$ cat src/rtl/ocp_slave_fsm.sv
// OCP slave with burst FSM, optional accept stall and a small word memory.
// Define OCP_SLAVE_ERR_EN to report ERR for unsupported commands and out-of-range addresses.
module ocp_slave_fsm #(
  parameter int unsigned MEM_DEPTH   = 16,
  parameter int unsigned ACCEPT_WAIT = 0,
  parameter int unsigned MADDR_WIDTH = 64,
  parameter int unsigned MDATA_WIDTH = 8,
  parameter int unsigned SDATA_WIDTH = 8
) (
  input  logic                   Clk,
  input  logic                   reset,
  input  logic [2:0]             MCmd,
  input  logic [MADDR_WIDTH-1:0] MAddr,
  input  logic [MDATA_WIDTH-1:0] MData,
  input  logic [9:0]             MBurstLength,
  input  logic                   MReqLast,
  output logic                   SCmdAccept,
  output logic [1:0]             SResp,
  output logic [SDATA_WIDTH-1:0] SData,
  output logic                   SRespLast
);

  localparam int unsigned IDX_W = $clog2(MEM_DEPTH);

  localparam logic [2:0] CMD_IDLE = 3'b000;
  localparam logic [2:0] CMD_WR   = 3'b001;
  localparam logic [2:0] CMD_RD   = 3'b010;
  localparam logic [2:0] CMD_RDEX = 3'b011;
  localparam logic [2:0] CMD_RDL  = 3'b100;

  localparam logic [1:0] RESP_NULL = 2'b00;
  localparam logic [1:0] RESP_DVA  = 2'b01;
  localparam logic [1:0] RESP_ERR  = 2'b11;

  typedef enum logic [1:0] {S_IDLE = 2'd0, S_WAIT = 2'd1, S_BURST = 2'd2} state_e;

  state_e                 r_state, w_state_nxt;
  logic [2:0]             r_stall_cnt, w_stall_nxt;
  logic [9:0]             r_beat_cnt;
  logic [9:0]             r_burst_len;
  logic [MDATA_WIDTH-1:0] r_mem [MEM_DEPTH];
  logic [1:0]             r_sresp;
  logic [SDATA_WIDTH-1:0] r_sdata;
  logic                   r_sresp_last;

  logic             w_cmd_valid, w_accept, w_first, w_last;
  logic [IDX_W-1:0] w_idx;
  logic             w_addr_hi_nz, w_is_rd, w_is_wr, w_do_write, w_dva, w_err_resp;
  logic [9:0]       w_len;
  logic             w_unused_addr;

  assign w_cmd_valid   = (MCmd != CMD_IDLE);
  assign w_idx         = MAddr[IDX_W+1:2];
  assign w_addr_hi_nz  = |MAddr[MADDR_WIDTH-1:IDX_W+2];
  assign w_unused_addr = ^MAddr[1:0];
  assign w_len         = (MBurstLength == 10'd0) ? 10'd1 : MBurstLength;

`ifdef OCP_SLAVE_ERR_EN
  assign w_is_rd    = (MCmd == CMD_RD);
  assign w_is_wr    = (MCmd == CMD_WR);
  assign w_do_write = w_is_wr && !w_addr_hi_nz;
  assign w_err_resp = (w_cmd_valid && !w_is_rd && !w_is_wr) || (w_is_rd && w_addr_hi_nz);
`else
  // Upper address bits are ignored here; the index simply wraps.
  assign w_is_rd    = (MCmd == CMD_RD) || (MCmd == CMD_RDEX) || (MCmd == CMD_RDL);
  assign w_is_wr    = w_cmd_valid && !w_is_rd;
  assign w_do_write = w_is_wr && !(w_addr_hi_nz && 1'b0);
  assign w_err_resp = 1'b0;
`endif
  assign w_dva = w_is_rd && !w_err_resp;

  always_comb begin
    w_accept    = 1'b0;
    w_first     = 1'b0;
    w_last      = 1'b0;
    w_state_nxt = r_state;
    w_stall_nxt = r_stall_cnt;
    unique case (r_state)
      S_IDLE: begin
        if (w_cmd_valid) begin
          if (ACCEPT_WAIT == 0) begin
            w_accept = 1'b1;
            w_first  = 1'b1;
          end else begin
            w_stall_nxt = 3'(ACCEPT_WAIT - 1);
            w_state_nxt = S_WAIT;
          end
        end
      end
      S_WAIT: begin
        if (!w_cmd_valid) begin
          w_stall_nxt = 3'd0;
          w_state_nxt = S_IDLE;
        end else if (r_stall_cnt == 3'd0) begin
          w_accept = 1'b1;
          w_first  = 1'b1;
        end else begin
          w_stall_nxt = r_stall_cnt - 3'd1;
        end
      end
      S_BURST: w_accept = w_cmd_valid;
      default: w_state_nxt = S_IDLE;
    endcase

    if (reset) w_accept = 1'b0;

    if (w_accept) begin
      if (w_first) w_last = !((w_len > 10'd1) && !MReqLast);
      else         w_last = ((r_beat_cnt + 10'd1) == r_burst_len) || MReqLast;
      w_state_nxt = w_last ? S_IDLE : S_BURST;
    end
  end

  assign SCmdAccept = w_accept;
  assign SResp      = r_sresp;
  assign SData      = r_sdata;
  assign SRespLast  = r_sresp_last;

  always_ff @(posedge Clk) begin
    if (reset) begin
      r_state      <= S_IDLE;
      r_stall_cnt  <= 3'd0;
      r_beat_cnt   <= 10'd0;
      r_burst_len  <= 10'd0;
      r_sresp      <= RESP_NULL;
      r_sdata      <= '0;
      r_sresp_last <= 1'b0;
      for (int i = 0; i < int'(MEM_DEPTH); i++) r_mem[i] <= '0;
    end else begin
      r_state      <= w_state_nxt;
      r_stall_cnt  <= w_stall_nxt;
      r_sresp      <= RESP_NULL;
      r_sdata      <= '0;
      r_sresp_last <= 1'b0;
      if (w_accept) begin
        if (w_first) begin
          r_burst_len <= w_len;
          r_beat_cnt  <= 10'd1;
        end else begin
          r_beat_cnt  <= r_beat_cnt + 10'd1;
        end
        if (w_do_write) r_mem[w_idx] <= MData;
        if (w_dva) begin
          r_sresp      <= RESP_DVA;
          r_sdata      <= SDATA_WIDTH'(r_mem[w_idx]);
          r_sresp_last <= w_last;
        end else if (w_err_resp) begin
          r_sresp      <= RESP_ERR;
          r_sresp_last <= w_last;
        end
      end
    end
  end

endmodule
$ cat config.mk
export PLATFORM = ihp-sg13g2
export DESIGN_NAME = ocp_slave_fsm
export DESIGN_NICKNAME = d
export VERILOG_FILES = /design/src/rtl/ocp_slave_fsm.sv
export SDC_FILE = /design/constraint.sdc
export NUM_CORES = 1
export LEC_CHECK = 0
export ABC_CLOCK_PERIOD_IN_PS = 1190
export BUFFER_PORTS_ARGS = -buffer_cell sg13g2_buf_2
export CORE_MARGIN = 20
export CORE_UTILIZATION = 53
export CTS_CLUSTER_SIZE = 6
export DETAILED_ROUTE_END_ITERATION = 12
export PLACE_DENSITY = 0.9
export SETUP_SLACK_MARGIN = 0.5
export SYNTH_ARGS = -nofsm -noshare
export SYNTH_HDL_FRONTEND = slang
export SYNTH_SLANG_ARGS = --single-unit
$ cat constraint.sdc
create_clock -name Clk -period 1.19 [get_ports Clk]
set_input_delay 0.238 -clock Clk [delete_from_list [all_inputs] [get_ports Clk]]
set_output_delay 0.238 -clock Clk [all_outputs]
set_load 0.05 [all_outputs]
==> impl_results.md, run 1 <==
- Status: finished with violations
- Failing checks: max-fanout violations, negative setup slack
- Reg clk slew, reported paths: 30 ps
- IO Pins: 100
- Core Region: between 20000 and 30000 um^2
- P_sw: around 0.0024 W
- Clock Sinks: approximately 160
- DRC: 0
- CP Launch Type: flip-flop
- Starting density of the core: a little over half
- CP required: between 1000 and 1500 ps
- R2r setup slk: -60 ps
- CTS tree: done
- Yosys reg bits: ~160
- Number of diodes: 0
- Worst hold path class: input pin to flip-flop
- Clock power frac: about two fifths
- Logic pwr share: 6.5%
- Post-Syn Instances: about 700
- Max Cap Viol: 0
- Bufs on Longest Clock Path: 3
- Total Wirelength: 37500 um
- Top cells by area, synth: dfrbpq_1 (51%), mux2_1 (16%), mux4_1 (10%)
- Fill cells: 954
- Sum Neg Setup Slack: -128 ps
- Synth Warn #: 1
- Syn-to-layout area delta: 32.8%
- Yosys top cell by area: dfrbpq_1
- Number of vias per cell: between 6 and 7
- Worst setup EP type: flip-flop
- Die height: about 210 um
- Storage cell area: roughly 8000 um^2
- Post-DP HPWL: between 20000 and 25000 um
- Final WS setup: -61.8 ps
- Final core occ: between 70% and 80%
- Sequential area share after synthesis: roughly 51%
- Drt first-iter violations: 589
- Max Slew Vio Count: 0
- Metal4 routed WL: 3260 um
- Leakage: 713 nW
- Final Critical Period: between 1000 and 1500 ps
- DR WL/cell: approximately 36 um
- F_max: roughly 800 MHz
- Max-fanout violation count: 1
- Net switching fraction of the power: 17.0%
- DR pass1 iterations: 5
- Vias in the first global route: 6613
- Tcrit/Tclk final: 105%
- Die area: 44000 um^2
- Least-Margin Pin Slew: approximately 210 ps
- Metal3 routed WL: roughly 14000 um
- Count leader, synth: dfrbpq_1
- Wl on Metal2: ~20000 um
- Worst IR Drop VDD: 6180 uV
- First-pass GRT wire length: approximately 53000 um
- Port Buf Inserts: 38
- Place WS: -190 ps
- Multi-input gate area: 6860 um^2
- Pwr dens: around 700 nW/um^2
- Flop pwr share: between 50% and 60%
- Syn_area_per_cell: around 22 um^2
- GRT Overall Usage: 11.0%
- Slew Limit Headroom: 91.4%
- Antenna violations before repair: 0
- GPL Wtd Cong: approximately 0.52
- Synth cell count leaders: dfrbpq_1 (159), nor2b_1 (138), mux2_1 (134)
- Grt total ovfl: 0
- Cts bufs inserted: 49
- Synth Cell Area: approximately 15000 um^2
- Number of library cell types mapped by synthesis: 37
- Root Buffer: buf_8
- TAP cells: 0
- # setup viols final: 3
- RSZ-0062 raised after global routing: true
- Worst path arrival time: 1510 ps
- Worst Skew: between 8 and 9 ps
- Via Count: a little under 7000
- Clock Latency Late Sink: 380 ps
- Top_reg_cell synth: dfrbpq_1
- Pin count of the biggest net entering global routing: 17
- Critical path class: flip-flop to flip-flop
- Layout cell share with drive strength beyond 1: 26.0%
- Share of Yosys cell area claimed by the top area cell type: between 50% and 60%
- Crit Path Max Fanout: 8
- DRT antenna net count: 0
- Fin nets: 1126
- H-tree Lvls: 5
- Die extent in x: 210 um
- Final hold vios: 0
- Rows: 44
- Int Power: 0.0118 W
[routing by layer]
layer	global-route usage, %	part of all wire, %	vias to the layer above
Metal1	-	-	3110
Metal4	1.11	8.7	12
Metal5	0	0.27	-
Metal3	14.6	38	427
Metal2	30.0	54	3285
[area by class of cell]
type                       count  share of cell area, %
sequential                   159                   38.7
multi-input combinational    461                   33.8
timing repair buffer         199                   14.1
clock buffer                  50                   7.44
tie                          160                   5.72
inverter                       8                  0.250
clock inverter                 1                 0.0268
[cells by family after synthesis]
family / count (synthesis) / share of synthesized area [%]
AO/OA/AOI/OAI: 38 / 2.50
XOR/XNOR: 11 / 1.04
buffers and inverters: 85 / 5.54
flip-flops: 159 / 50.9
multiplexers: 174 / 25.9
other: 2 / 0.0949
AND/OR/NAND/NOR: 238 / 14.0
[stage by stage]
step	std cells	hold WS [ps]	cell area [um^2]	total power (W)
after floorplan	865	282	17100	0.00803
after global placement	955	299	17500	0.00816
after detailed placement	955	302	17500	0.00818
after CTS	1022	25.6	19900	0.0141
after global routing	1038	41.1	20300	0.0146
final	1038	60.2	20300	0.0143
[sequential cells by signal (all words and copies together) (netlist names)]
| register | count |
|---|---|
| r_burst_len | 10 |
| SData | 8 |
| r_beat_cnt | 10 |
| r_state | 1 |
| SResp | 1 |
| SRespLast | 1 |
| r_mem | 128 |
[timing repair]
item,4_1_cts,5_1_grt
cloned,0,0
setup endpoints to repair,168,169
pin swaps,15,18
hold buffers,0,0
gates resized for setup,116,50
setup buffers,16,16
[critical path, stage by stage, from the launching register on]
cell	delay, ps
dfrbpq_2	210
buf_8	90
nand4_1	140
buf_2	130
xnor2_1	130
nor4_2	180
and4_1	190
a21oi_2	60
[power by group through the flow]
stage	registers, W	logic [W]	clock network (W)
final	0.00741	0.000933	0.00592
after global placement	0.00744	0.000717	0
after floorplan	0.00744	0.000590	0
after detailed placement	0.00745	0.000732	0
after global routing	0.00741	0.000981	0.00616
after CTS	0.00739	0.000829	0.00584
[placed cells by master (no fill, tap or decap), types with 7 or more instances in the layout]
cell type  instances
xnor2_1            7
nand2_2           14
nor2_1            16
nand2b_1           7
buf_1             76
tiehi            159
buf_2             51
dfrbpq_1         126
a22oi_1            9
buf_8             94
buf_16            24
nor2_2            18
a21oi_2           12
mux2_1           134
mux4_1            40
nand2_1           13
nor2b_1          133
dfrbpq_2          33
a21oi_1            7
inv_1              7
[final timing paths]
| path | start | endpoint | depth (start not counted) |
|---|---|---|---|
| setup reg to reg | r_beat_cnt[0] | r_state[1] | 7 |
| hold / removal | MBurstLength[6] | r_burst_len[6] | 3 |
| setup / recovery | r_beat_cnt[0] | r_state[1] | 7 |
| hold reg to reg | r_burst_len[7] | r_burst_len[7] | 2 |
Note: power is estimated with default switching activity, not from simulation.
==> run 2, diff against run 1 <==
Settings changed: CORE_UTILIZATION 53 to 25, PLACE_DENSITY 0.9 to 0.54.
==> run 2 against run 1 <==
  * The flow finishes with violations (max-fanout violations)
  * Die area up 87%
  * Via count down 18%
  * Sequential power about the same
  * Hold slack worse by 23 ps
  * Final area down 0.54%
  * Combinational power down 6.4%
  * Final cell count down 1.4%
  * Global-route usage down 6.3 points
  * Utilization down 38 points
  * Critical endpoint unchanged
==> impl_results.md, run 2 (synthesis gave the netlist of run 1 again) <==
- Max Cap Viol: 0 (unchanged)
- DR pass1 iterations: 4 (-1)
- R2r setup slk: 10 ps (+70 ps)
- R2R Path End: r_state[1]
- Power, Total: 0.0141 W (-1.0%)
- Hold path startpoint: MBurstLength[2]
- Commonest non-fill, non-tap cell in the layout: tiehi
- # setup viols final: 0 (-3)
- Max-fanout violation count: 1 (unchanged)
- Bufs on Longest Clock Path: 3 (unchanged)
- Post-route cell area: 20200 um^2 (-0.54%)
- Crit Path Max Fanout: 3 (-5)
- Rows: 64 (+45%)
- Die area: 82500 um^2 (+87%)
- H-tree Lvls: 5 (unchanged)
- Layout cell share with drive strength beyond 1: 25.3% (-0.69 points)
- Core Region: 59700 um^2 (+110%)
- Worst path arrival time: 1440 ps (-70 ps)
- Vias in the first global route: 6245 (-5.6%)
- Place WS: -218 ps (-28.0 ps)
- Number of diodes: 0 (unchanged)
- Status: finished with violations
- DR WL/cell: 28.2 um (-22%)
- Antenna violations before repair: 0 (unchanged)
- Leakage: 2610 nW (+270%)
- Reg clk slew, reported paths: 30 ps (about the same)
- Pin count of the biggest net entering global routing: 17 (unchanged)
- Drt first-iter violations: 165 (-72%)
- Commonest non-fill, non-tap cells in the layout: tiehi (159), dfrbpq_1 (141), nor2b_1 (134), mux2_1 (134), buf_8 (88)
- IO Pins: 100 (unchanged)
- Root Buffer: buf_8
- Die extent in x: 287 um (+37%)
- First-pass GRT wire length: 43600 um (-18%)
- Number of vias per cell: 5.48 (-17%)
- Max reg flops: 128 (unchanged)
- Worst r2r path cells: 7 (unchanged)
- Worst hold path class: input pin to flip-flop
- Storage cell area: 7820 um^2 (-0.35%)
- Biggest register: r_mem
- CTS tree: done
- Final cell count without fillers: 1023 (-1.4%)
- Worst setup EP type: flip-flop
- Pwr dens: 699 nW/um^2 (-0.49%)
- Port Buf Inserts: 38 (unchanged)
- Final WS setup: 10.2 ps (+71.9 ps)
- Clock Latency Late Sink: 380 ps (about the same)
- Worst hold stages: 3 (unchanged)
- F_max: 848 MHz (+6.1%)
- Via Count: 5607 (-18%)
- Biggest regs: r_mem x128, r_beat_cnt x10, r_burst_len x10
- Clock Sinks: 159 (unchanged)
- RSZ-0062 raised after global routing: true
- RR Startpoint: r_beat_cnt[2]
- Hold endpoint: r_burst_len[2]
- Hold slack: 37.1 ps (-23.1 ps)
- Final hold vios: 0 (unchanged)
- Cts bufs inserted: 49 (unchanged)
- Max Slew Vio Count: 0 (unchanged)
- Total Wirelength: 28800 um (-23%)
- DRC: 0 (unchanged)
- Tcrit/Tclk final: 99.1% (-6.0 points)
- CP Launch Type: flip-flop
- Failing checks: max-fanout violations
- Fill cells: 3756 (+290%)
- Least-Margin Pin Slew: 236 ps (+21.8 ps)
- Placed cell areas: 17700 um^2 (+0.88%)
- Worst IR Drop VDD: 5400 uV (-13%)
- Worst Skew: 7.25 ps (-1.70 ps)
- Fin nets: 1111 (-1.3%)
- Syn-to-layout area delta: 32.1%
- TAP cells: 0 (unchanged)
- Multi-input gate area: 6890 um^2 (+0.45%)
- Hold-fix buffers, CTS: 0 (unchanged)
- Post-DP HPWL: 20800 um (+1.9%)
- GPL Wtd Cong: 0.464 (-11%)
- Final Critical Period: 1180 ps (-71.9 ps)
- CP required: 1450 ps (about the same)
- Starting density of the core: 25.6% (-29 points)
- GRT Overall Usage: 4.70% (-6.3 points)
- DRT antenna net count: 0 (unchanged)
- Slew Limit Headroom: 90.6% (-0.87 points)
- Die height: 287 um (+37%)
- Critical path class: flip-flop to flip-flop
- Placed cells: 954 (-0.10%)
- Grt total ovfl: 0 (unchanged)
-- run 2: changes by cell type in the layout (fill, tap and decap cells not counted), sizes merged --
cell / change
buf: -15
-- run 2: repair_timing --
| item | 4_1_cts | 5_1_grt |
|---|---|---|
| endpoints found under the setup margin | 169 | 168 |
| endpoints found under the hold margin | 0 | 0 |
| gates resized for setup | 89 | 55 |
| cloned | 0 | 0 |
| pin swaps | 15 | 32 |
| setup buffers | 11 | 7 |
-- run 2: area by class of cell --
class | instances | area share [%]
Sequential cell | 159 | 38.7
Multi-Input combinational cell | 461 | 34.1
Timing Repair Buffer | 184 | 13.7
Clock buffer | 50 | 7.48
Tie cell | 160 | 5.75
Inverter | 8 | 0.234
Clock inverter | 1 | 0.0270
-- run 2: worst max path at each step --
stage	start	cells past startpoint	endpoint
2_1_floorplan	r_beat_cnt[0]	8	r_state[1]
3_3_place_gp	MCmd[1]	9	r_mem[5][0]
3_5_place_dp	MCmd[1]	9	r_mem[5][0]
4_1_cts	r_beat_cnt[2]	8	r_state[1]
5_1_grt	r_beat_cnt[2]	7	SRespLast
6_report	r_beat_cnt[2]	7	r_state[1]
-- run 2: worst max-delay path, stage by stage (launching register included) --
cell and delay, ps:
dfrbpq_2 180, and4_2 200, buf_1 90, nand2_2 70, xnor2_1 130, nor4_2 150, and4_1 190, a21oi_2 60
-- run 2: power by group --
group	internal [W]	switching, W	total (W)
combinational	0.000471	0.000402	0.000873
clock	0.00400	0.00184	0.00584
sequential	0.00736	0.0000353	0.00739
-- run 2: per-stage QoR --
| stage | TNS (ps) | util, % |
|---|---|---|
| 2_1_floorplan | 0 | - |
| 3_3_place_gp | -19000 | 29.6 |
| 3_5_place_dp | -18790 | 29.6 |
| 4_1_cts | 0 | 33.3 |
| 5_1_grt | -188 | 33.8 |
| 6_report | 0 | 33.8 |
-- run 2: routing by layer --
layer,routed length (um),track usage (%),part of all wire [%]
Metal2,15100,10.9,53
Metal3,13400,8.16,47
Metal4,233,0,0.81
Metal5,0,0,0
